**src/rtl/prco_uart_loader.sv**
```systemverilog
`default_nettype none
// +--------------------------------------------------------------------------+
// | Module      : prco_uart_loader                                           |
// | Description : UART program loader for prco_core. Receives a framed      |
// |               image (A5, LEN, N hi/lo word pairs, XOR checksum), writes  |
// |               16-bit words into instruction memory and holds the core in |
// |               reset until a frame with a valid checksum has loaded.      |
// |               Optional: PRCO_LOADER_TIMEOUT_EN adds an idle timeout that  |
// |               aborts a stalled frame after 16 byte times.                |
// | Revision    : 1.0 - initial release                                      |
// +--------------------------------------------------------------------------+
module prco_uart_loader #(
  parameter int CLK_HZ = 50000000,
  parameter int BAUD   = 115200,
  parameter int ADDR_W = 8
) (
  input  logic              clk50,
  input  logic              rst_n,
  input  logic              uart_rx,
  output logic              imem_we,
  output logic [ADDR_W-1:0] imem_addr,
  output logic [15:0]       imem_wdata,
  output logic              core_rst_n,
  output logic              busy,
  output logic              err
);

  localparam int DIV   = CLK_HZ / BAUD;
  localparam int CNT_W = (DIV > 2) ? $clog2(DIV) : 1;
  localparam logic [CNT_W-1:0] HALF_C = CNT_W'(DIV / 2 - 1);
  localparam logic [CNT_W-1:0] DIV_C  = CNT_W'(DIV - 1);

  typedef enum logic [1:0] {R_IDLE, R_START, R_DATA, R_STOP} rx_state_t;
  typedef enum logic [2:0] {S_SYNC, S_LEN, S_HI, S_LO, S_CSUM, S_DONE} state_t;

  // receiver state
  logic             rx_s1_q, rx_s2_q, rx_prev_q;
  rx_state_t        rx_state_q, rx_state_d;
  logic [CNT_W-1:0] rx_cnt_q, rx_cnt_d;
  logic [2:0]       rx_bit_q, rx_bit_d;
  logic [7:0]       rx_shift_q, rx_shift_d;
  logic             byte_valid, frame_err;

  // frame state
  state_t           state_q, state_d;
  logic [7:0]       len_q, len_d, wcnt_q, wcnt_d, hi_q, hi_d, csum_q, csum_d;
  logic             we_q, we_d, core_q, core_d, busy_q, busy_d, err_q, err_d;
  logic [ADDR_W-1:0] addr_q, addr_d;
  logic [15:0]      wdata_q, wdata_d;
  logic             timeout_hit;

  // Two-flop synchroniser plus one delayed copy for falling-edge detection
  always_ff @(posedge clk50 or negedge rst_n) begin
    if (!rst_n) begin
      rx_s1_q   <= 1'b1;
      rx_s2_q   <= 1'b1;
      rx_prev_q <= 1'b1;
    end else begin
      rx_s1_q   <= uart_rx;
      rx_s2_q   <= rx_s1_q;
      rx_prev_q <= rx_s2_q;
    end
  end

  // Receiver state register
  always_ff @(posedge clk50 or negedge rst_n) begin
    if (!rst_n) begin
      rx_state_q <= R_IDLE;
      rx_cnt_q   <= '0;
      rx_bit_q   <= '0;
      rx_shift_q <= '0;
    end else begin
      rx_state_q <= rx_state_d;
      rx_cnt_q   <= rx_cnt_d;
      rx_bit_q   <= rx_bit_d;
      rx_shift_q <= rx_shift_d;
    end
  end

  // Receiver next state: mid-start check, 8 LSB-first data samples, stop sample
  always_comb begin
    rx_state_d = rx_state_q;
    rx_cnt_d   = rx_cnt_q + CNT_W'(1);
    rx_bit_d   = rx_bit_q;
    rx_shift_d = rx_shift_q;
    byte_valid = 1'b0;
    frame_err  = 1'b0;
    case (rx_state_q)
      R_IDLE: begin
        rx_cnt_d = '0;
        if (rx_prev_q && !rx_s2_q) rx_state_d = R_START;
      end
      R_START: begin
        if (rx_cnt_q == HALF_C) begin
          rx_cnt_d   = '0;
          rx_bit_d   = '0;
          // a start bit that is high again at mid-bit was a glitch
          rx_state_d = rx_s2_q ? R_IDLE : R_DATA;
        end
      end
      R_DATA: begin
        if (rx_cnt_q == DIV_C) begin
          rx_cnt_d   = '0;
          rx_shift_d = {rx_s2_q, rx_shift_q[7:1]};
          rx_bit_d   = rx_bit_q + 3'd1;
          if (rx_bit_q == 3'd7) rx_state_d = R_STOP;
        end
      end
      R_STOP: begin
        if (rx_cnt_q == DIV_C) begin
          rx_cnt_d   = '0;
          rx_state_d = R_IDLE;
          byte_valid = rx_s2_q;
          frame_err  = !rx_s2_q;
        end
      end
      default: rx_state_d = R_IDLE;
    endcase
  end

`ifdef PRCO_LOADER_TIMEOUT_EN
  localparam logic [23:0] TO_LIMIT = 24'(16 * DIV * 10);
  logic [23:0] idle_q, idle_d;

  // Idle counter runs only inside a frame and restarts on each received byte
  always_comb begin
    idle_d = (byte_valid || !busy_q) ? 24'd0 : idle_q + 24'd1;
  end

  // Idle counter register
  always_ff @(posedge clk50 or negedge rst_n) begin
    if (!rst_n) idle_q <= '0;
    else        idle_q <= idle_d;
  end

  assign timeout_hit = busy_q && (idle_q == TO_LIMIT);
`else
  assign timeout_hit = 1'b0;
`endif

  // Frame state and output registers
  always_ff @(posedge clk50 or negedge rst_n) begin
    if (!rst_n) begin
      state_q <= S_SYNC;
      len_q   <= '0;
      wcnt_q  <= '0;
      hi_q    <= '0;
      csum_q  <= '0;
      we_q    <= 1'b0;
      addr_q  <= '0;
      wdata_q <= '0;
      core_q  <= 1'b0;
      busy_q  <= 1'b0;
      err_q   <= 1'b0;
    end else begin
      state_q <= state_d;
      len_q   <= len_d;
      wcnt_q  <= wcnt_d;
      hi_q    <= hi_d;
      csum_q  <= csum_d;
      we_q    <= we_d;
      addr_q  <= addr_d;
      wdata_q <= wdata_d;
      core_q  <= core_d;
      busy_q  <= busy_d;
      err_q   <= err_d;
    end
  end

  // Frame parser: all outputs are registered, so each takes effect the cycle after byte_valid
  always_comb begin
    state_d = state_q;
    len_d   = len_q;
    wcnt_d  = wcnt_q;
    hi_d    = hi_q;
    csum_d  = csum_q;
    we_d    = 1'b0;
    // address advances the cycle after each write strobe, wrapping naturally
    addr_d  = we_q ? addr_q + ADDR_W'(1) : addr_q;
    wdata_d = wdata_q;
    core_d  = core_q;
    busy_d  = busy_q;
    err_d   = err_q;
    if (frame_err) begin
      err_d   = 1'b1;
      busy_d  = 1'b0;
      state_d = S_SYNC;
    end else if (timeout_hit) begin
      err_d   = 1'b1;
      busy_d  = 1'b0;
      core_d  = 1'b0;
      state_d = S_SYNC;
    end else if (byte_valid) begin
      case (state_q)
        S_SYNC, S_DONE: begin
          if (rx_shift_q == 8'hA5) begin
            state_d = S_LEN;
            err_d   = 1'b0;
            busy_d  = 1'b1;
            core_d  = 1'b0;
            addr_d  = '0;
            csum_d  = '0;
          end
        end
        S_LEN: begin
          len_d   = rx_shift_q;
          wcnt_d  = '0;
          state_d = (rx_shift_q == 8'd0) ? S_CSUM : S_HI;
        end
        S_HI: begin
          hi_d    = rx_shift_q;
          csum_d  = csum_q ^ rx_shift_q;
          state_d = S_LO;
        end
        S_LO: begin
          wdata_d = {hi_q, rx_shift_q};
          we_d    = 1'b1;
          csum_d  = csum_q ^ rx_shift_q;
          wcnt_d  = wcnt_q + 8'd1;
          state_d = (wcnt_q == len_q - 8'd1) ? S_CSUM : S_HI;
        end
        S_CSUM: begin
          busy_d = 1'b0;
          if (rx_shift_q == csum_q) begin
            state_d = S_DONE;
            core_d  = 1'b1;
          end else begin
            err_d   = 1'b1;
            state_d = S_SYNC;
          end
        end
        default: state_d = S_SYNC;
      endcase
    end
  end

  assign imem_we    = we_q;
  assign imem_addr  = addr_q;
  assign imem_wdata = wdata_q;
  assign core_rst_n = core_q;
  assign busy       = busy_q;
  assign err        = err_q;

endmodule
`default_nettype wire

```
**config.mk**
```make
export PLATFORM = ihp-sg13g2
export DESIGN_NAME = prco_uart_loader
export DESIGN_NICKNAME = d
export VERILOG_FILES = /design/src/rtl/prco_uart_loader.sv
export SDC_FILE = /design/constraint.sdc
export NUM_CORES = 1
export LEC_CHECK = 0
export BUFFER_PORTS_ARGS = -buffer_cell sg13g2_buf_2
export CAP_MARGIN = 10
export CORE_ASPECT_RATIO = 0.6
export CORE_MARGIN = 20
export CORE_UTILIZATION = 55
export CTS_BUF_LIST = sg13g2_buf_4
export DETAILED_ROUTE_END_ITERATION = 12
export PLACE_DENSITY = 0.76
export SYNTH_ARGS = -nofsm -noshare
export SYNTH_HDL_FRONTEND = slang
export SYNTH_SLANG_ARGS = --single-unit
```
**constraint.sdc**
```tcl
create_clock -name clk50 -period 4.4 [get_ports clk50]
set_input_delay 0.66 -clock clk50 [delete_from_list [all_inputs] [get_ports clk50]]
set_output_delay 0.66 -clock clk50 [all_outputs]
set_load 0.01 [all_outputs]
```
==> results.yml, run 1 <==
power:
  power.share.switching: 0.163
  power.switching_uw: 247
  seq_power_share: 0.741
  p_int_uw: 1270
  clock_power_share: 0.214
  power.density_nw_per_um2: 180
  finalPower_uw: 1520
  pwr-share-comb: 0.046
  ir_drop_v: 0.00251
  p_leak_uw: 0.355
global_route:
  grt_overflow: 0
  grt_max_degree: 17
  grt_pass1_wl_um: 21900
  grt_pass1_vias: 3422
  antenna_found_initial: 0
  grt_use_total: 0.0735
logic_synthesis:
  syn_nets: 456
  seq_area_frac_synth: 0.543
  netlist_area_sq_um: 7940
  syn_inst: 453
  synthTopCellsByCount: "dfrbpq_1, o21ai_1, nand2_1"
  yosysWarnings: 1
  synthTopCellsByArea: "dfrbpq_1, mux2_1, o21ai_1, nand2_1, nor2_1"
  syn_area_per_cell_sq_um: 17.5
  synth.distinct_cells: 28
  synth_seq_cells: 88
  synth_top_area_cell: "dfrbpq_1"
  synth_most_common_cell: "dfrbpq_1"
  netlist.area_leader.share: 0.543
  synth-main-ff-cell: "dfrbpq_1"
timing:
  max_slew.worst_pin.slew_ps: 559
  period_share: 0.474
  hold_viol: 0
  drv_fanout: 1
  finClkSkew_ps: 7.48
  finalSetupViolations: 0
  drv_slew: 0
  fin_crit_ps: 2080
  totalNegativeSetupSlack_ps: 0
  rsz0062_at_grt: "false"
  slew_headroom: 0.777
  fmax_ghz: 0.480
placement:
  port_buffers: 30
  gp_congestion: 0.505
  dp_hpwl_um: 10600
  dp.cells: 478
clock_network:
  cts_resized: 0
  clock_sinks: 88
  cts.htree.levels: 4
  postCtsSetupRepairBufs: 0
  root_buffer: "buf_4"
  path_clk_slew_ps: 50
  clk_latency_ps: 300
  cts_buffer_depth: 2
  ctsHoldBuffers: 0
  cts_made_buffers: 17
  cts_tree: "done"
run_status:
  status: "finished, violations left"
  violations: "max-fanout violations"
critical_path:
  start_kind: "flop"
  critPathMaxFanout: 8
  end_kind: "flop"
  crit_type: "flop to flop"
  arrival_ps: 2270
  required_ps: 4580
floorplan:
  fp-row-count: 23
  die_w_um: 195
  die_h_um: 133
  start_util: 0.591
  die_area_sq_um: 26000
  core-area_sq_um: 13400
  ios: 31
  taps: 0
min_path:
  hp-class: "flop to flop"
layout:
  antennaDiodeCount: 0
  area_growth_pct: 6.40
  finalNetCount: 500
  final_layout_size_suffix_gt1_frac: 0.0994
  final_util: 0.629
  finalNonFillerCells: 503
  fillCellCount: 665
routing:
  dr_wl_metal4_um: 143
  wirelength_um: 13900
  drtIter0Drc: 175
  drc: 0
  vias: 3257
  vias_per_cell: 6.48
  route.metal3.wl_um: 7200
  dr.pass1.iters: 4
  wl_metal2_um: 6560
  wl_per_cell_um: 27.6
  ant_nets: 0
flow_run:
  cap_violations: 0
## logic make-up after synthesis
group,share of synthesized area
compound gates,0.0941
xor+xnor,0.0493
buf+inv,0.0480
flops,0.543
mux,0.0617
simple gates,0.204
## placed cells by master (no fill, tap or decap), types with 3 or more instances in the layout
| cell type | n |
|---|---|
| a21o_1 | 9 |
| a21oi_1 | 13 |
| a22oi_1 | 3 |
| and2_1 | 9 |
| buf_1 | 30 |
| buf_2 | 30 |
| buf_4 | 17 |
| dfrbpq_1 | 88 |
| inv_1 | 28 |
| mux2_1 | 27 |
| nand2_1 | 38 |
| nand2b_1 | 24 |
| nand3_1 | 15 |
| nand3b_1 | 3 |
| nand4_1 | 17 |
| nor2_1 | 36 |
| nor2b_1 | 7 |
| nor3_1 | 8 |
| nor4_1 | 10 |
| nor4_2 | 3 |
| o21ai_1 | 50 |
| or4_1 | 4 |
| xnor2_1 | 14 |
| xor2_1 | 13 |
## path summary, 6_finish.rpt
check	from	endpoint	slack, ps	depth (start not counted)
max in group asynchronous	rst_n	imem_wdata[14]$_DFFE_PN0P_	2840	5
setup reg to reg	rx_cnt_q[0]$_DFF_PN0_	len_q[2]$_DFFE_PN0P_	2320	7
min in group asynchronous	rst_n	imem_we$_DFF_PN0_	600	1
hold / removal	rx_s1_q$_DFF_PN1_	rx_s2_q$_DFF_PN1_	200	0
setup / recovery	rx_cnt_q[0]$_DFF_PN0_	len_q[2]$_DFFE_PN0P_	2320	7
hold reg to reg	rx_s1_q$_DFF_PN1_	rx_s2_q$_DFF_PN1_	200	0
## critical path, cell delays in order (launching register included)
cell and delay, ps:
dfrbpq_1 260, nand3b_1 220, nor4_2 290, nand4_1 370, buf_1 210, nor3_1 150
buf_1 250, mux2_1 210
## stage by stage
| step | cell area [sq um] | hold WS, ps | setup slack (ps) |
|---|---|---|---|
| final | 8450 | 203 | 2320 |
| after global routing | 8450 | 205 | 2180 |
| after CTS | 8450 | 201 | 2320 |
| after detailed placement | 8160 | 189 | 2330 |
| after global placement | 8160 | 186 | 2490 |
| after floorplan | 7940 | 184 | 2930 |
## power groups by stage
stage               Clock, uW  Sequential [uW]  Combinational (uW)
finish                    325             1130                69.2
detailed placement          0             1140                69.6
global placement            0             1140                66.9
global route              354             1130                76.7
floorplan                   0             1130                60.9
CTS                       327             1130                69.3
## registers in the layout, summed over array words and instances, names as in the netlist, 2 cells and up
signal / count
wcnt_q: 8
rx_cnt_q: 9
state_q: 3
len_q: 8
hi_q: 8
imem_wdata: 16
rx_shift_q: 8
imem_addr: 8
rx_state_q: 2
rx_bit_q: 3
csum_q: 8
## final cells by class
type,count,area (sq um),area share
multi-input combinational,310,3250,0.385
timing repair buffer,60,490,0.0580
clock buffer,17,247,0.0292
inverter,20,109,0.0129
sequential,88,4310,0.510
clock inverter,8,43.5,0.00515
## metal layers
metal | share of wire | GRT usage
Metal2 | 0.47 | 0.162
Metal3 | 0.52 | 0.134
Metal4 | 0.010 | 0.000349
Metal5 | 0 | 0
Note: power is estimated with default switching activity, not from simulation.
==> run 2, diff against run 1 <==
--- a/config.mk
+++ b/config.mk
@@ -12,7 +12,7 @@
 export CORE_UTILIZATION = 55
 export CTS_BUF_LIST = sg13g2_buf_4
 export DETAILED_ROUTE_END_ITERATION = 12
-export PLACE_DENSITY = 0.76
+export PLACE_DENSITY = 0.79
 export SYNTH_ARGS = -nofsm -noshare
 export SYNTH_HDL_FRONTEND = slang
 export SYNTH_SLANG_ARGS = --single-unit
==> constraint.sdc (replaced) <==
create_clock -name clk50 -period 1.82 [get_ports clk50]
set_input_delay 0.273 -clock clk50 [delete_from_list [all_inputs] [get_ports clk50]]
set_output_delay 0.273 -clock clk50 [all_outputs]
set_load 0.01 [all_outputs]
==> run 2 against run 1 <==
Largest power group unchanged. Clock skew rose by 1.2 ps. Critical path depth grew 1. Via count increased by 2.1%. Global-route usage about the same. The flow still finishes with violations (max-fanout violations). Die area did not move. Flip-flop and latch count did not move. Hold slack got worse by 120 ps. Register-to-register slack lost 2100 ps. Maximum frequency is 27% higher.
==> results.yml, run 2 (synthesis results as in run 1) <==
clock_network:
  cts_tree: "done"
  path_clk_slew_ps: 50
  postCtsSetupRepairBufs: 0
  cts_made_buffers: 17
  clock_sinks: 88
  cts_resized: 0
  ctsHoldBuffers: 0
  cts.htree.levels: 4
  cts_buffer_depth: 2
  root_buffer: "buf_4"
  clk_latency_ps: 300
placement:
  port_buffers: 30
  dpl_cell_area_sq_um: 8270
  gp_congestion: 0.502
  dp.cells: 492
  dp_hpwl_um: 10500
floorplan:
  die_area_sq_um: 26000
  die_h_um: 133
  core-area_sq_um: 13400
  start_util: 0.591
  ios: 31
  fp-row-count: 23
  taps: 0
  die_w_um: 195
global_route:
  grt_pass1_wl_um: 22000
  grt_max_degree: 17
  grt_use_total: 0.0731
  grt_pass1_vias: 3498
  antenna_found_initial: 0
  grt_overflow: 0
routing:
  wirelength_um: 13700
  wl_per_cell_um: 26.5
  vias_per_cell: 6.43
  wl_metal2_um: 6000
  route.metal3.wl_um: 7280
  drc: 0
  drtIter0Drc: 243
  vias: 3326
  dr_wl_metal4_um: 415
  highest_layer: "Metal4"
  ant_nets: 0
  dr.pass1.iters: 4
power:
  finalPower_uw: 3680
  ir_drop_v: 0.00311
  power.density_nw_per_um2: 430
  p_leak_uw: 0.351
critical_path:
  critPathBufInv: 2
  cp_top_family: "simple AND/OR/NAND/NOR gates"
  start_kind: "flop"
  crit_type: "flop to flop"
  slowest_stage: "dfrbpq_1"
  crit_chain: "nand3b_1, nor4_2, nand4_1, buf_1, nand2b_1, nor4_2, buf_1, nor2_1"
  critPathMaxFanout: 8
  cpPeakStageDelay_ps: 250
  required_ps: 2000
  r2r_slack_ps: 180
  arrival_ps: 1820
  end_kind: "flop"
layout:
  fillCellCount: 644
  final_cell_mix: "dfrbpq_1, o21ai_1, buf_1"
  finalNetCount: 514
  final-seq-area_sq_um: 4310
  stdcell_area_sq_um: 8560
  multiInputGateArea_sq_um: 3250
  largest_reg_flops: 16
  finalNonFillerCells: 517
  area_growth_pct: 7.74
  final_layout_size_suffix_gt1_frac: 0.103
  mostFrequentLayoutCell: "dfrbpq_1"
  antennaDiodeCount: 0
timing:
  totalNegativeSetupSlack_ps: 0
  drv_fanout: 1
  slew_headroom: 0.839
  period_share: 0.903
  finClkSkew_ps: 8.65
  fin_crit_ps: 1640
  drv_slew: 0
  rsz0062_at_grt: "false"
  max_slew.worst_pin.slew_ps: 402
  fmax_ghz: 0.609
  holdWs_ps: 79.4
  finalSetupViolations: 0
  hold_viol: 0
flow_run:
  cap_violations: 0
min_path:
  hp-class: "input pin to flop"
run_status:
  status: "finished, violations left"
  violations: "max-fanout violations"
run 2: cell types whose count changed in the layout (fill, tap and decap cells not counted), sizes merged:
cell,previous run,this run
buf,77,91
run 2: power breakdown:
| part | total, uW | switching [uW] | internal (uW) |
|---|---|---|---|
| Clock | 789 | 435 | 354 |
| Sequential | 2720 | 49.9 | 2670 |
| Combinational | 167 | 118 | 48.9 |
run 2: routing by layer:
layer   global-route usage  vias up
Metal1                   -     1736
Metal2               0.153     1505
Metal3               0.141       85
Metal4                   0        0
Metal5                   0        -
run 2: through the flow:
| step | util | worst slack (ps) |
|---|---|---|
| 6_report | 0.637 | 177 |
| 5_1_grt | 0.637 | 31.2 |
| 4_1_cts | 0.637 | 176 |
| 3_5_place_dp | 0.615 | 196 |
| 3_3_place_gp | 0.615 | 297 |
| 2_1_floorplan | - | 348 |
run 2: area by class of cell:
type,count,area share
Multi-Input combinational cell,310,0.380
Clock buffer,17,0.0288
Sequential cell,88,0.504
Inverter,20,0.0127
Clock inverter,8,0.00509
Timing Repair Buffer,74,0.0697
run 2: worst paths after layout:
path | start | endpoint | cells past startpoint
max | rx_cnt_q[0]$_DFF_PN0_ | imem_addr[5]$_DFF_PN0_ | 8
min in group asynchronous | rst_n | core_rst_n$_DFFE_PN0P_ | 2
max reg2reg | rx_cnt_q[0]$_DFF_PN0_ | imem_addr[5]$_DFF_PN0_ | 8
max in group asynchronous | rst_n | rx_shift_q[2]$_DFFE_PN0P_ | 3
min | uart_rx | rx_s1_q$_DFF_PN1_ | 2
min reg2reg | rx_s1_q$_DFF_PN1_ | rx_s2_q$_DFF_PN1_ | 0
==> run 3, diff against run 2 <==
--- a/config.mk
+++ b/config.mk
@@ -5,14 +5,14 @@
 export SDC_FILE = /design/constraint.sdc
 export NUM_CORES = 1
 export LEC_CHECK = 0
-export BUFFER_PORTS_ARGS = -buffer_cell sg13g2_buf_2
 export CAP_MARGIN = 10
 export CORE_ASPECT_RATIO = 0.6
 export CORE_MARGIN = 20
 export CORE_UTILIZATION = 55
 export CTS_BUF_LIST = sg13g2_buf_4
 export DETAILED_ROUTE_END_ITERATION = 12
-export PLACE_DENSITY = 0.79
+export DONT_BUFFER_PORTS = 1
+export PLACE_DENSITY = 0.77
 export SYNTH_ARGS = -nofsm -noshare
 export SYNTH_HDL_FRONTEND = slang
 export SYNTH_SLANG_ARGS = --single-unit
==> run 3 against run 2 <==
The run still ends with max-fanout violations unresolved. Sequential power about the same. Routed wire length fell by 5.6%. Maximum frequency up 0.74%. Final cell count down 8.9%. Flip-flop and latch count unchanged. Combinational power shrank 20%. Global-route usage is 0.51 points lower. Design area shrank 4.5%. Power down 1.3%. Utilization shrank 2.8 points. Setup slack better by 12 ps. Largest cell class unchanged.
==> results.yml, run 3 (synthesis results as in run 1) <==
routing:
  wl_metal2_um: 6410
  wl_per_cell_um: 27.4
  dr.pass1.iters: 4
  route.metal3.wl_um: 6130
  wirelength_um: 12900
  drtIter0Drc: 196
  drc: 0
  ant_nets: 0
  vias_per_cell: 6.82
  dr_wl_metal4_um: 393
  vias: 3210
clock_network:
  root_buffer: "buf_4"
  postCtsSetupRepairBufs: 0
  cts.htree.levels: 4
  clock_sinks: 88
  cts_buffer_depth: 2
  path_clk_slew_ps: 50
  clk_latency_ps: 300
  ctsHoldBuffers: 0
  cts_resized: 0
  cts_tree: "done"
  cts_made_buffers: 17
placement:
  port_buffers: 0
  dp_slack_ps: 200
  dp.cells: 445
  dpl_cell_area_sq_um: 7870
  dp_hpwl_um: 9400
  gp_congestion: 0.490
power:
  power.share.switching: 0.154
  p_int_uw: 3070
  ir_drop_v: 0.00353
  p_leak_uw: 0.372
  power.switching_uw: 559
  clock_power_share: 0.214
  pwr-share-comb: 0.037
  power.density_nw_per_um2: 444
  seq_power_share: 0.749
timing:
  period_share: 0.896
  finalSetupViolations: 0
  slew_headroom: 0.805
  drv_slew: 0
  hold_viol: 0
  max_slew.worst_pin.slew_ps: 488
  finClkSkew_ps: 10.4
  totalNegativeSetupSlack_ps: 0
  fmax_ghz: 0.613
  rsz0062_at_grt: "false"
  worst_slack_ps: 189
  drv_fanout: 1
  fin_crit_ps: 1630
floorplan:
  die_w_um: 195
  die_h_um: 133
  core-area_sq_um: 13400
  start_util: 0.591
  die_area_sq_um: 26000
  taps: 0
  fp-row-count: 23
  ios: 31
run_status:
  status: "finished, violations left"
  violations: "max-fanout violations"
global_route:
  grt_overflow: 0
  grt_pass1_vias: 3197
  grt_pass1_wl_um: 20600
  grt_max_degree: 89
  grt_use_total: 0.0680
  antenna_found_initial: 0
critical_path:
  end_kind: "flop"
  cp_top_family: "simple AND/OR/NAND/NOR gates"
  critPathBufInv: 1
  required_ps: 2000
  reg2reg_depth: 6
  r2r-start: "rx_cnt_q[0]$_DFF_PN0_"
  start_kind: "flop"
  crit_chain: "nand3b_1, nor4_2, nand4_1, nor3_1, buf_1, mux2_1"
  critPathMaxFanout: 8
  crit_type: "flop to flop"
  r2r_slack_ps: 190
  arrival_ps: 1810
  reg2reg_to: "len_q[5]$_DFFE_PN0P_"
  cpPeakStageDelay_ps: 250
  slowest_stage: "dfrbpq_1"
layout:
  finalNetCount: 468
  final_util: 0.608
  final_cell_mix: "dfrbpq_1, o21ai_1, nand2_1"
  finalNonFillerCells: 471
  antennaDiodeCount: 0
  final_layout_size_suffix_gt1_frac: 0.0446
  largest_reg_flops: 16
  stdcell_area_sq_um: 8180
  mostFrequentLayoutCell: "dfrbpq_1"
  area_growth_pct: 2.92
flow_run:
  cap_violations: 0
min_path:
  hp-class: "input pin to async pin"
==> run 3: cell count changes in the layout (fill, tap and decap cells not counted) <==
cell           delta
dlygate4sd3_1     +1
buf_1            -15
buf_2            -32
==> run 3: power groups by stage <==
stage | Clock [uW] | Combinational (uW) | Sequential, uW
floorplan | 0 | 147 | 2730
global placement | 0 | 126 | 2750
detailed placement | 0 | 128 | 2760
CTS | 796 | 131 | 2720
global route | 864 | 147 | 2720
finish | 777 | 134 | 2720
==> run 3: layout make-up <==
type	instances	area, sq um
fill	648	5260
sequential	88	4310
multi-input combinational	310	3250
clock inverter	8	43.5
inverter	20	109
clock buffer	17	247
timing repair buffer	28	214
==> run 3: per-stage QoR <==
step	hold WS, ps	power, uW
6_report	77.8	3630
5_1_grt	65.0	3730
4_1_cts	12.9	3640
3_5_place_dp	188	2880
3_3_place_gp	188	2880
2_1_floorplan	184	2870
==> run 3: layer usage <==
| metal | up-vias | GRT usage | part of all wire |
|---|---|---|---|
| Metal4 | 0 | 0 | 0.030 |
| Metal1 | 1646 | - | - |
| Metal3 | 78 | 0.116 | 0.47 |
| Metal5 | - | 0 | 0 |
| Metal2 | 1486 | 0.162 | 0.50 |
==> run 3: worst max path at each step <==
stage	from	end	cells after the start
6_report	rx_cnt_q[0]$_DFF_PN0_	len_q[5]$_DFFE_PN0P_	6
5_1_grt	rx_cnt_q[0]$_DFF_PN0_	len_q[6]$_DFFE_PN0P_	6
4_1_cts	rx_cnt_q[0]$_DFF_PN0_	len_q[5]$_DFFE_PN0P_	6
3_5_place_dp	rx_cnt_q[0]$_DFF_PN0_	len_q[5]$_DFFE_PN0P_	6
3_3_place_gp	rx_cnt_q[0]$_DFF_PN0_	len_q[1]$_DFFE_PN0P_	6
2_1_floorplan	rx_cnt_q[0]$_DFF_PN0_	len_q[0]$_DFFE_PN0P_	7
